===== src/rtl/emg_pkg.sv =====
// Shared types, constants and word-pack helpers for the EMG frame packer.
package emg_pkg;

  localparam int WORD_W = 16;
  localparam int CH_W   = 4;
  localparam int DATA_W = 10;

  localparam logic [1:0] TAG_HDR = 2'b10;
  localparam logic [1:0] TAG_SMP = 2'b01;

  typedef enum logic [1:0] {
    ST_IDLE     = 2'd0,
    ST_WAIT_CH0 = 2'd1,
    ST_COLLECT  = 2'd2
  } state_t;

  // Header word: tag, six zero bits, frame counter.
  function automatic logic [WORD_W-1:0] pack_header(input logic [7:0] cnt);
    return {TAG_HDR, 6'b0, cnt};
  endfunction

  // Sample word: tag, channel index, 10-bit result.
  function automatic logic [WORD_W-1:0] pack_sample(input logic [CH_W-1:0] ch,
                                                    input logic [DATA_W-1:0] d);
    return {TAG_SMP, ch, d};
  endfunction

endpackage


===== src/rtl/emg_sync_fifo.sv =====
// Single-clock first-word-fall-through FIFO. Full/empty come from the count
// register so pointers can wrap naturally. A push into a full FIFO is
// accepted when a pop happens at the same edge.
module emg_sync_fifo #(
  parameter int WIDTH = 16,
  parameter int DEPTH = 32
) (
  input  logic                     clk,
  input  logic                     rst,
  input  logic                     push_i,
  input  logic [WIDTH-1:0]         push_data_i,
  input  logic                     pop_req_i,
  output logic                     push_ok_o,
  output logic                     rd_valid_o,
  output logic [WIDTH-1:0]         rd_data_o,
  output logic [$clog2(DEPTH):0]   count_o
);

  localparam int AW = $clog2(DEPTH);
  localparam int CW = AW + 1;

  logic [WIDTH-1:0] mem_q [DEPTH];
  logic [AW-1:0]    wr_ptr_q, wr_ptr_d;
  logic [AW-1:0]    rd_ptr_q, rd_ptr_d;
  logic [CW-1:0]    count_q, count_d;
  logic             full, empty, pop_fire;

  // Push/pop qualification, pointer and count update.
  always_comb begin
    full      = (count_q == CW'(DEPTH));
    empty     = (count_q == '0);
    pop_fire  = pop_req_i & ~empty;
    push_ok_o = push_i & (~full | pop_fire);
    wr_ptr_d  = push_ok_o ? wr_ptr_q + AW'(1) : wr_ptr_q;
    rd_ptr_d  = pop_fire  ? rd_ptr_q + AW'(1) : rd_ptr_q;
    count_d   = count_q + CW'(push_ok_o) - CW'(pop_fire);
  end

  // Pointer and count registers.
  always_ff @(posedge clk) begin
    if (rst) begin
      wr_ptr_q <= '0;
      rd_ptr_q <= '0;
      count_q  <= '0;
    end else begin
      wr_ptr_q <= wr_ptr_d;
      rd_ptr_q <= rd_ptr_d;
      count_q  <= count_d;
    end
  end

  // Storage array; no reset needed since reads are gated by the count.
  always_ff @(posedge clk) begin
    if (push_ok_o) mem_q[wr_ptr_q] <= push_data_i;
  end

  // Head word, forced to zero while empty.
  always_comb begin
    rd_valid_o = ~empty;
    rd_data_o  = empty ? '0 : mem_q[rd_ptr_q];
    count_o    = count_q;
  end

endmodule


===== src/rtl/emg_frame_packer.sv =====
// Captures ADC results with their channel index, checks channel order and
// packs headed frames into a FWFT word FIFO drained by valid/ready.
// Handshake: a word transfers at the rising edge where OUT_VALID and
// OUT_READY are both high; OUT_DATA holds while OUT_VALID && !OUT_READY.
module emg_frame_packer
  import emg_pkg::*;
#(
  parameter int NUM_CH     = 16,
  parameter int FIFO_DEPTH = 32,
  parameter int ADC_BITS   = 10
) (
  input  logic                          clk_EMG,
  input  logic                          RESET,
  input  logic                          ENABLE,
  input  logic                          START_EMG,
  input  logic [3:0]                    CH_SEL_EMG,
  input  logic                          ADC_DONE,
  input  logic [ADC_BITS-1:0]           ADC_DATA,
  input  logic                          CLR_ERR,
  output logic                          OUT_VALID,
  input  logic                          OUT_READY,
  output logic [15:0]                   OUT_DATA,
  output logic [$clog2(FIFO_DEPTH):0]   FILL_LEVEL,
  output logic                          SEQ_ERR,
  output logic                          OVF,
  output logic [1:0]                    dbg_state
);

  state_t              state_q, state_d;
  logic [CH_W-1:0]     cur_ch_q, cur_ch_d;
  logic [CH_W:0]       exp_ch_q, exp_ch_d;   // one spare bit so it never aliases ch 0
  logic [7:0]          frame_cnt_q, frame_cnt_d;
  logic                pend_q, pend_d;
  logic                seq_err_q, seq_err_d;
  logic                ovf_q, ovf_d;

  logic                start_ev, done_ev, ch_match, ch_zero;
  logic                smp_ev, new_hdr, seq_set, abort_seq, exp_inc;
  logic                hdr_src, push, push_is_hdr, push_ok, drop;
  logic [WORD_W-1:0]   push_word;
  logic [DATA_W-1:0]   adc_ext;

  // Decode START/DONE into frame events for the current state.
  always_comb begin
    start_ev  = ENABLE & START_EMG;
    done_ev   = ENABLE & ADC_DONE;
    ch_match  = ({1'b0, CH_SEL_EMG} == exp_ch_q);
    ch_zero   = (CH_SEL_EMG == '0);
    smp_ev    = 1'b0;
    new_hdr   = 1'b0;
    seq_set   = 1'b0;
    abort_seq = 1'b0;
    exp_inc   = 1'b0;
    case (state_q)
      ST_WAIT_CH0: begin
        // A DONE colliding with the ch0 START belongs to the new frame.
        if (start_ev && ch_zero) begin
          new_hdr = 1'b1;
          smp_ev  = done_ev;
        end
      end
      ST_COLLECT: begin
        smp_ev = done_ev;
        if (start_ev) begin
          if (ch_match) begin
            exp_inc = 1'b1;
          end else begin
            seq_set = 1'b1;
            if (ch_zero) new_hdr   = 1'b1;
            else         abort_seq = 1'b1;
          end
        end
      end
      default: ;
    endcase
  end

  // Write port: a sample always wins; a colliding header waits one cycle.
  always_comb begin
    adc_ext                 = '0;
    adc_ext[ADC_BITS-1:0]   = ADC_DATA;
    hdr_src     = ENABLE & (new_hdr | pend_q);
    push        = smp_ev | hdr_src;
    push_is_hdr = hdr_src & ~smp_ev;
    push_word   = smp_ev ? pack_sample(cur_ch_q, adc_ext) : pack_header(frame_cnt_q);
    drop        = push & ~push_ok;
  end

  // Next-state logic; a dropped word abandons the rest of the frame.
  always_comb begin
    state_d = state_q;
    if (!ENABLE) begin
      state_d = ST_IDLE;
    end else begin
      case (state_q)
        ST_IDLE:     state_d = ST_WAIT_CH0;
        ST_WAIT_CH0: if (new_hdr) state_d = ST_COLLECT;
        ST_COLLECT: begin
          if (abort_seq) state_d = ST_WAIT_CH0;
          else if (smp_ev && !new_hdr && cur_ch_q == CH_W'(NUM_CH - 1))
            state_d = ST_WAIT_CH0;
        end
        default:     state_d = ST_IDLE;
      endcase
      if (drop) state_d = ST_WAIT_CH0;
    end
  end

  // Channel tracking, frame counter, pending header and sticky flags.
  always_comb begin
    cur_ch_d    = START_EMG ? CH_SEL_EMG : cur_ch_q;
    exp_ch_d    = exp_ch_q;
    if (new_hdr)      exp_ch_d = (CH_W+1)'(1);
    else if (exp_inc) exp_ch_d = exp_ch_q + (CH_W+1)'(1);
    frame_cnt_d = (push_ok && push_is_hdr) ? frame_cnt_q + 8'd1 : frame_cnt_q;
    pend_d      = smp_ev & hdr_src & ~drop;
    seq_err_d   = seq_set | (seq_err_q & ~CLR_ERR);
    ovf_d       = drop    | (ovf_q     & ~CLR_ERR);
  end

  // State and datapath registers.
  always_ff @(posedge clk_EMG) begin
    if (RESET) begin
      state_q     <= ST_IDLE;
      cur_ch_q    <= '0;
      exp_ch_q    <= '0;
      frame_cnt_q <= '0;
      pend_q      <= 1'b0;
      seq_err_q   <= 1'b0;
      ovf_q       <= 1'b0;
    end else begin
      state_q     <= state_d;
      cur_ch_q    <= cur_ch_d;
      exp_ch_q    <= exp_ch_d;
      frame_cnt_q <= frame_cnt_d;
      pend_q      <= pend_d;
      seq_err_q   <= seq_err_d;
      ovf_q       <= ovf_d;
    end
  end

  emg_sync_fifo #(
    .WIDTH (WORD_W),
    .DEPTH (FIFO_DEPTH)
  ) u_fifo (
    .clk         (clk_EMG),
    .rst         (RESET),
    .push_i      (push),
    .push_data_i (push_word),
    .pop_req_i   (OUT_READY),
    .push_ok_o   (push_ok),
    .rd_valid_o  (OUT_VALID),
    .rd_data_o   (OUT_DATA),
    .count_o     (FILL_LEVEL)
  );

  // Flag and debug outputs.
  always_comb begin
    SEQ_ERR   = seq_err_q;
    OVF       = ovf_q;
    dbg_state = state_q;
  end

endmodule


===== config.mk =====
export PLATFORM = asap7
export DESIGN_NAME = emg_frame_packer
export DESIGN_NICKNAME = d
export VERILOG_FILES = /design/src/rtl/emg_pkg.sv /design/src/rtl/emg_sync_fifo.sv /design/src/rtl/emg_frame_packer.sv
export SDC_FILE = /design/constraint.sdc
export NUM_CORES = 1
export LEC_CHECK = 0
export BUFFER_PORTS_ARGS = -buffer_cell BUFx3_ASAP7_75t_R
export CORE_ASPECT_RATIO = 0.8
export CORE_MARGIN = 2.5
export CORE_UTILIZATION = 45
export CORNER = BC
export DETAILED_ROUTE_END_ITERATION = 7
export PLACE_DENSITY = 0.67
export SETUP_SLACK_MARGIN = 2.0
export SYNTH_ARGS = -nofsm -noshare
export SYNTH_HDL_FRONTEND = slang
export SYNTH_HIERARCHICAL = 1
export SYNTH_MINIMUM_KEEP_SIZE = 0
export SYNTH_SLANG_ARGS = --single-unit
export TNS_END_PERCENT = 10

===== constraint.sdc =====
# times in ps, capacitances in fF
create_clock -name clk_EMG -period 589 [get_ports clk_EMG]
set_input_delay 117.8 -clock clk_EMG [delete_from_list [all_inputs] [get_ports clk_EMG]]
set_output_delay 117.8 -clock clk_EMG [all_outputs]
set_load 0.5 [all_outputs]

==> qor.txt, run 1 <==
port bufs: 47
Worst slew margin: 45.7%
Sinks on Clock Net: 555
actual slew at the worst max-slew pin: 174 ps
Setup crit end kind: primary output
count leader, synth: DFFHQNx1
Gate Count Post-Synth: 3005
M4 wire len: 881 um
post_cts resized: 0
Skew-Pair Late Insertion Delay: 79 ps
Die Height: 31.3 um
simple-gate portion of the synthesized area: 25.1%
Cell Rows: 96
largest area contributor in the netlist: DFFHQNx1
Area contributors post-synth: DFFHQNx1, NAND2x1, OA21x2
Worst Path Arrival: 429 ps
pin count of the biggest net entering global routing: 87
post-synthesis compound-gate area fraction: 24.7%
Top Metal Used: M6
Post-synth top cells: DFFHQNx1, NAND2x1, OA21x2
clk buf depth: 3
core area: 850 um^2
Peak VDD IR: 3.98 mV
mapped cell area: 389 um^2
Die Span X: 37.9 um
WL/cell: 2.76 um
hold depth: 1
Detail Placement HPWL: 5.51 mm
Layout Skew: 9.24 ps
fraction of layout instances using a drive strength above 1: 29.7%
element type at the critical path start: flop
total gr overflow: 0
area grow syn2layout: 1.94%
max capacitance violation total: 0
vias post-DR: 25700
starting density of the core: 45.7%
Avg Inst Size Synth: 0.129 um^2
Post-DRT Antenna Nets: 0
routed length on M3: 3.97 mm
M2 Wirelength: 3.62 mm
maximum clock rate: 1.83 GHz
flops & latches, synth: 555
area share of fa/ha/maj cells after synthesis: 0.0525%
Initial DRC Count: 642
status: finished clean
WHS: 35.1 ps
n_diodes: 0
hold_buf cts: 0
Worst Slack Setup Final: 42.5 ps
Synth async-reset ratio: 0%
Max Transition Viols Final: 0
RSZ-0062 raised after global routing: false
CTS Buf Count: 28
drt first pass iters: 4
library cells used by synthesis: 47
H-tree Lvls: 1
power per cell area: 9550 nW/um^2
Clock Pin Slew Worst Setup and Hold Paths: 16 ps
Post-CTS Setup Bufs: 0
vias per cell: 8.21
Final Hold Vio Count: 0
I/O Pins: 48
total power: 3.78 mW
nets: 2886
DIE AREA: 1180 um^2
register area share after synthesis: 41.6%
share of Yosys cell area claimed by the top area cell type: 41.6%
Leakage: 280 nW
Tcrit/Tclk final: 92.8%
Reg2Reg Depth: 11
vias in the first global route: 22600
Worst Path Required: 471 ps
Synth Net Count: 3027
Setup WS pre-CTS: 102 ps
setup violators final: 0
TNS Setup: 0 ps
CTS Root Cell: BUFx8
Most used DFF post-synth: DFFHQNx1
xor-xnor portion of the synthesized cell area: 0.495%
DRC violations left: 0
Ys Warns: 33
GR Util All Layers: 8.41%
drt total wl: 8.61 mm
CP Class: reg -> out
final RePlAce weighted congestion: 0.564
Crit Path Max Fanout: 41
CTS tree: built
post-layout min period: 546 ps
largest family of logic cells by synthesized area: simple AND/OR/NAND/NOR gates
first-pass GRT wire length: 12.8 mm
Worst Hold Class: reg -> reg
## registers in the layout (all words and copies together) (netlist names), named ones only
name	cells
OVF	1
SEQ_ERR	1
cur_ch_q	4
dbg_state	2
exp_ch_q	5
frame_cnt_q	8
pend_q	1
u_fifo/count_o	6
u_fifo/mem_q	512
u_fifo/rd_ptr_q	5
u_fifo/wr_ptr_q	5
## stage by stage
stage / util (%) / cell area [um^2] / cells
floorplan: - / 389 / 3005
global placement: 44.9 / 382 / 3075
finish: 46.6 / 396 / 3126
CTS: 46.6 / 396 / 3126
global route: 46.6 / 396 / 3126
detailed placement: 44.9 / 382 / 3075
## power breakdown
part | internal [mW] | total, mW | leakage, nW | switching, mW
Clock | 0.669 | 1.19 | 14.1 | 0.522
Sequential | 1.46 | 1.50 | 72.3 | 0.0472
Combinational | 0.596 | 1.09 | 194 | 0.491
## critical path, cell delays in order (launching register included)
cell and delay [ps]:
DFFHQNx3 93, INVx4 39, BUFx3 46, NAND2x1 11, AO33x2 32, OR4x1 34, OA211x2 34, BUFx3 15
## cell families after synthesis
family / after synthesis
xor gates and xnor gates: 12
adders and majority gates: 1
buffers and inverters: 465
DFF: 555
and+or+nand+nor: 1070
AOI/OAI and AO/OA: 902
## placed cells by master (no fill, tap or decap), drive strengths merged, types with 6 or more instances in the layout
master and count:
BUF 137, AND3 65, AO33 16, OA211 181, AO222 16, NAND2 531, OAI21 124, XNOR2 8
OR3 67, OR4 33, AND5 7, DFFHQN 555, OR5 6, OA21 281, AO21 270, AND2 38
INV 207, OR2 70, NOR2 231, AND4 17
## layout make-up
class,count,area [um^2]
Multi-Input combinational cell,1985,195
Fill cell,4068,453
Clock buffer,45,13.6
Sequential cell,555,162
Inverter,202,8.95
Tap cell,241,7.03
Timing Repair Buffer,92,8.46
Clock inverter,6,0.816
## per-layer routing
metal | vias to the layer above | global-route usage, %
M5 | 4 | 0.910
M7 | - | 0
M1 | 9751 | -
M3 | 1409 | 16.4
M6 | 0 | 0
M4 | 103 | 2.30
M2 | 14400 | 21.2
## worst paths after layout
kind	start	to	slack, ps
min reg2reg	u_fifo/mem_q[14][0]	u_fifo/mem_q[14][0]	35
max	flop	OUT_DATA[2]	43
max reg2reg	exp_ch_q[2]	u_fifo/mem_q[28][15]	186
min	u_fifo/mem_q[14][0]	u_fifo/mem_q[14][0]	35
(Power assumes the default switching activity.)
==> run 2: changes to the inputs <==
--- a/config.mk
+++ b/config.mk
@@ -6,11 +6,13 @@
 export NUM_CORES = 1
 export LEC_CHECK = 0
 export BUFFER_PORTS_ARGS = -buffer_cell BUFx3_ASAP7_75t_R
+export CAP_MARGIN = 20
 export CORE_ASPECT_RATIO = 0.8
 export CORE_MARGIN = 2.5
 export CORE_UTILIZATION = 45
 export CORNER = BC
 export DETAILED_ROUTE_END_ITERATION = 7
+export HOLD_SLACK_MARGIN = 10.0
 export PLACE_DENSITY = 0.67
 export SETUP_SLACK_MARGIN = 2.0
 export SYNTH_ARGS = -nofsm -noshare
==> constraint.sdc (replaced) <==
# times in ps, capacitances in fF
create_clock -name clk_EMG -period 620 [get_ports clk_EMG]
set_input_delay 124 -clock clk_EMG [delete_from_list [all_inputs] [get_ports clk_EMG]]
set_output_delay 124 -clock clk_EMG [all_outputs]
set_load 0.5 [all_outputs]
==> run 2 against run 1 <==
Non-clock buffer count decreased by 3; worst setup slack better by 38 ps; first-iteration DRC count fell by 5.1%; highest routed layer is now M5; critical endpoint is now OUT_DATA[6]; flip-flop and latch count unchanged; critical path type unchanged; critical path depth fell by 1.
==> qor.txt, run 2 (same netlist as run 1, synthesis figures left out) <==
WL/cell: 2.75 um (-0.30%)
first-pass GRT wire length: 12.8 mm (-0.35%)
element type at the critical path start: flop
max capacitance violation total: 0 (unchanged)
status: finished clean
Final Hold Vio Count: 0 (unchanged)
CP Class: reg -> out
hold_buf cts: 0 (unchanged)
Initial DRC Count: 609 (-5.1%)
Worst slew margin: 9.43% (-36 points)
drt total wl: 8.58 mm (-0.43%)
port bufs: 47 (unchanged)
starting density of the core: 45.7% (unchanged)
Crit Path Max Fanout: 32 (-22%)
core area: 850 um^2 (unchanged)
post-layout min period: 539 ps
Die Height: 31.3 um (unchanged)
n_diodes: 0 (unchanged)
Tcrit/Tclk final: 87.0%
Layout Skew: 11.3 ps (+2.03 ps)
maximum clock rate: 1.85 GHz
drt first pass iters: 4 (unchanged)
Skew-Pair Late Insertion Delay: 81 ps (+2 ps)
biggest cell delay along the critical path: 71 ps (-23 ps)
RSZ-0062 raised after global routing: false
Net Sw Frac: 28.5% (+0.51 points)
combinational power share: 29.9% (+1.2 points)
I/O Pins: 48 (unchanged)
area grow syn2layout: 1.31%
final RePlAce weighted congestion: 0.567 (+0.59%)
Clock Pin Slew Worst Setup and Hold Paths: 14 ps (-2 ps)
slowest CP cell: AND2x2
CTS tree: built
power per cell area: 8810 nW/um^2 (-7.7%)
Max Transition Viols Final: 0 (unchanged)
CTS Buf Count: 28 (unchanged)
TNS Setup: 0 ps (unchanged)
fraction of layout instances using a drive strength above 1: 29.6% (-0.098 points)
pin count of the biggest net entering global routing: 108 (+24%)
H-tree Lvls: 1 (unchanged)
vias post-DR: 25600 (-0.051%)
Pint: 2.48 mW (-8.9%)
Placed Cells: 3072 (-0.098%)
Post-DRT Antenna Nets: 0 (unchanged)
routed length on M3: 3.88 mm (-2.4%)
GR Util All Layers: 8.35% (-0.059 points)
Final Non-Filler Cells: 3122 (-0.13%)
total gr overflow: 0 (unchanged)
Largest register FFs: 512 (unchanged)
largest reg by FF count: u_fifo/mem_q
Post-CTS Setup Bufs: 0 (unchanged)
DRC violations left: 0 (unchanged)
Worst Hold Class: reg -> reg
Setup crit end kind: primary output
commonest non-fill, non-tap cells in the layout: DFFHQNx1, NAND2x1, OA21x2
switching power: 0.990 mW (-6.6%)
Detail Placement HPWL: 5.44 mm (-1.3%)
Worst Path Arrival: 415 ps (-13 ps)
post_cts resized: 0 (unchanged)
Leakage: 278 nW (-1.0%)
Sinks on Clock Net: 555 (unchanged)
Top Metal Used: M5
Reg power frac: 41.0% (+1.2 points)
crit-path cells: INVx1 -> AND2x2 -> OA211x2 -> OR4x1 -> OA211x2 -> BUFx3
M2 Wirelength: 3.67 mm (+1.4%)
Worst Path Required: 496 ps (+25 ps)
final core area utilization: 46.3% (-0.29 points)
actual slew at the worst max-slew pin: 290 ps (+116 ps)
vias in the first global route: 22200 (-1.7%)
M4 wire len: 898 um (+1.9%)
vias per cell: 8.22 (about the same)
DIE AREA: 1180 um^2 (unchanged)
Die Span X: 37.9 um (unchanged)
Cell Rows: 96 (unchanged)
Clock power frac: 29.0% (-2.5 points)
Peak VDD IR: 3.82 mV (-4.1%)
commonest non-fill, non-tap cell in the layout: DFFHQNx1
nets: 2883 (-0.10%)
setup violators final: 0 (unchanged)
CTS Root Cell: BUFx8
Worst path most repeated cell: OA211x2
clk buf depth: 3 (unchanged)
[run 2: per-layer routing]
layer | vias up | GRT usage [%]
M2 | 14300 | 21.6
M1 | 9745 | -
M4 | 109 | 2.02
M7 | - | 0
M3 | 1484 | 16.0
M5 | 0 | 0.927
M6 | 0 | 0
[run 2: worst max-delay path: cells and delay by family, from the launching register on]
family / cells / cell delay, ps
flops: 1 / 59
simple gates: 2 / 103
buf+inv: 2 / 82
compound gates: 2 / 83
[run 2: power by group through the flow]
stage                     combinational, mW  sequential, mW  clock [mW]
after floorplan                       0.835            1.46           0
after global placement                 1.03            1.47           0
after detailed placement               1.03            1.47           0
after CTS                              1.03            1.43        1.01
after global routing                   1.07            1.42        1.05
final                                  1.04            1.42        1.01
[run 2: cell type report]
cell class / instances / area, um^2
well taps: 241 / 7.03
clock inverters: 5 / 0.816
repair buffers: 89 / 8.19
clock buffers: 45 / 11.4
multi-input cells: 1985 / 195
fillers: 4051 / 456
inverters: 202 / 8.95
flip-flops and latches: 555 / 162
[run 2: metrics by stage]
step	hold WS (ps)	cell area [um^2]	power (mW)	setup WS, ps
after detailed placement	35.2	381	2.50	123
after global routing	35.8	394	3.55	69.2
final	35.2	394	3.47	80.7
after floorplan	34.1	389	2.29	161
after CTS	35.4	394	3.47	81.1
after global placement	34.9	381	2.50	128
[run 2: worst paths after layout]
check	slack (ps)	from	cells past startpoint	end
setup / recovery	81	flop	6	OUT_DATA[6]
hold / removal	35	u_fifo/mem_q[2][2]	1	u_fifo/mem_q[2][2]
hold reg to reg	35	u_fifo/mem_q[2][2]	1	u_fifo/mem_q[2][2]
setup reg to reg	195	exp_ch_q[2]	11	u_fifo/mem_q[31][0]
==> run 3: changes to the inputs <==
--- a/config.mk
+++ b/config.mk
@@ -13,7 +13,6 @@
 export CORNER = BC
 export DETAILED_ROUTE_END_ITERATION = 7
 export HOLD_SLACK_MARGIN = 10.0
-export PLACE_DENSITY = 0.67
 export SETUP_SLACK_MARGIN = 2.0
 export SYNTH_ARGS = -nofsm -noshare
 export SYNTH_HDL_FRONTEND = slang
==> run 3 against run 2 <==
Clock skew up 1.2 ps; sequential power about the same; worst setup slack worse by 36 ps; die area unchanged; global-route usage up 0.31 points; via count down 0.51%; fmax down 6.2%; critical path type unchanged.
==> qor.txt, run 3 (same netlist as run 1, synthesis figures left out) <==
drt total wl: 8.88 mm (+3.5%)
Tcrit/Tclk final: 92.8% (+5.8 points)
total power: 3.53 mW (+1.7%)
GR Util All Layers: 8.66% (+0.31 points)
Worst Hold Class: reg -> reg
Leakage: 279 nW (+0.36%)
vias post-DR: 25500 (-0.51%)
vias in the first global route: 22200 (-0.094%)
Crit Path Max Fanout: 102 (+220%)
actual slew at the worst max-slew pin: 300 ps (+10.6 ps)
Setup crit end kind: primary output
commonest non-fill, non-tap cell in the layout: DFFHQNx1
setup violators final: 0 (unchanged)
RSZ-0062 raised after global routing: false
Cell Rows: 96 (unchanged)
drt first pass iters: 4 (unchanged)
WL/cell: 2.84 um (+3.5%)
Sinks on Clock Net: 555 (unchanged)
Layout Skew: 12.5 ps (+1.22 ps)
Worst path most repeated cell: OA211x2
Skew-Pair Late Insertion Delay: 81 ps (about the same)
port bufs: 47 (unchanged)
starting density of the core: 45.7% (unchanged)
Worst Path Arrival: 451 ps (+36 ps)
H-tree Lvls: 1 (unchanged)
fraction of layout instances using a drive strength above 1: 29.6% (unchanged)
Die Span X: 37.9 um (unchanged)
Detail Placement HPWL: 5.49 mm (+0.91%)
CTS Root Cell: BUFx8
post_cts resized: 0 (unchanged)
largest reg by FF count: u_fifo/mem_q
nets: 2881 (-0.069%)
DIE AREA: 1180 um^2 (unchanged)
max capacitance violation total: 0 (unchanged)
Worst Path Required: 496 ps (about the same)
WP buf/inv: 2 (unchanged)
final RePlAce weighted congestion: 0.569 (+0.39%)
first-pass GRT wire length: 13.0 mm (+2.1%)
Peak VDD IR: 4.19 mV (+9.7%)
pin count of the biggest net entering global routing: 103 (-4.6%)
element type at the critical path start: flop
biggest cell delay along the critical path: 80 ps (+10 ps)
Worst slew margin: 6.12% (-3.3 points)
area grow syn2layout: 1.51%
I/O Pins: 48 (unchanged)
clk buf depth: 3 (unchanged)
total gr overflow: 0 (unchanged)
DRC violations left: 0 (unchanged)
cell family with most CP delay: compound AO/OA/AOI/OAI gates
Clock Pin Slew Worst Setup and Hold Paths: 14 ps (about the same)
crit-path cells: BUFx6f -> OA211x2 -> OR3x1 -> AND3x1 -> OA211x2 -> BUFx3
CTS tree: built
WHS: 35.0 ps (-0.149 ps)
post-layout min period: 575 ps (+35.8 ps)
n_diodes: 0 (unchanged)
Die Height: 31.3 um (unchanged)
TNS Setup: 0 ps (unchanged)
Largest register FFs: 512 (unchanged)
Max Transition Viols Final: 0 (unchanged)
CTS Buf Count: 29 (+3.6%)
maximum clock rate: 1.74 GHz (-6.2%)
CP Class: reg -> out
core area: 850 um^2 (unchanged)
slowest CP cell: DFFHQNx3
power per cell area: 8940 nW/um^2 (+1.5%)
Post-CTS Setup Bufs: 0 (unchanged)
Post-DRT Antenna Nets: 0 (unchanged)
commonest non-fill, non-tap cells in the layout: DFFHQNx1, NAND2x1, OA21x2
Initial DRC Count: 467 (-23%)
Final Hold Vio Count: 0 (unchanged)
hold_buf cts: 0 (unchanged)
vias per cell: 8.17 (-0.51%)
status: finished clean
==> run 3: area by class of cell <==
| class | count | area, um^2 |
|---|---|---|
| Sequential cell | 555 | 162 |
| Clock inverter | 4 | 0.437 |
| Multi-Input combinational cell | 1985 | 195 |
| Tap cell | 241 | 7.03 |
| Clock buffer | 49 | 12.8 |
| Timing Repair Buffer | 86 | 7.93 |
| Inverter | 202 | 8.95 |
| Fill cell | 4171 | 455 |
==> run 3: report_power, final <==
| part | internal (mW) | switching [mW] |
|---|---|---|
| clock | 0.587 | 0.488 |
| sequential | 1.38 | 0.0455 |
| combinational | 0.567 | 0.454 |
| total | 2.54 | 0.988 |
==> run 3: per-layer routing <==
metal	wire length (um)	GRT usage [%]
M2	3870	22.0
M3	4170	17.3
M4	715	1.77
M5	120	0.823
M6	0	0
M7	0	0
==> run 3: through the flow <==
stage          utilization, %  area (um^2)  setup WS, ps  std cells
6_report                 46.4          394          44.9       3122
5_1_grt                  46.4          394          52.6       3122
4_1_cts                  46.4          394          66.3       3122
3_5_place_dp             44.9          381           132       3069
3_3_place_gp             44.9          381           134       3069
2_1_floorplan               -          389           161       3005
==> run 3: path summary, 6_finish.rpt <==
kind / cells after the start / slack (ps) / start / end
worst max-delay path: 6 / 45 / flop / OUT_DATA[4]
worst min-delay path: 1 / 35 / u_fifo/mem_q[2][14] / u_fifo/mem_q[2][14]
worst max register to register: 11 / 215 / exp_ch_q[2] / u_fifo/mem_q[31][1]
worst min register to register: 1 / 35 / u_fifo/mem_q[2][14] / u_fifo/mem_q[2][14]
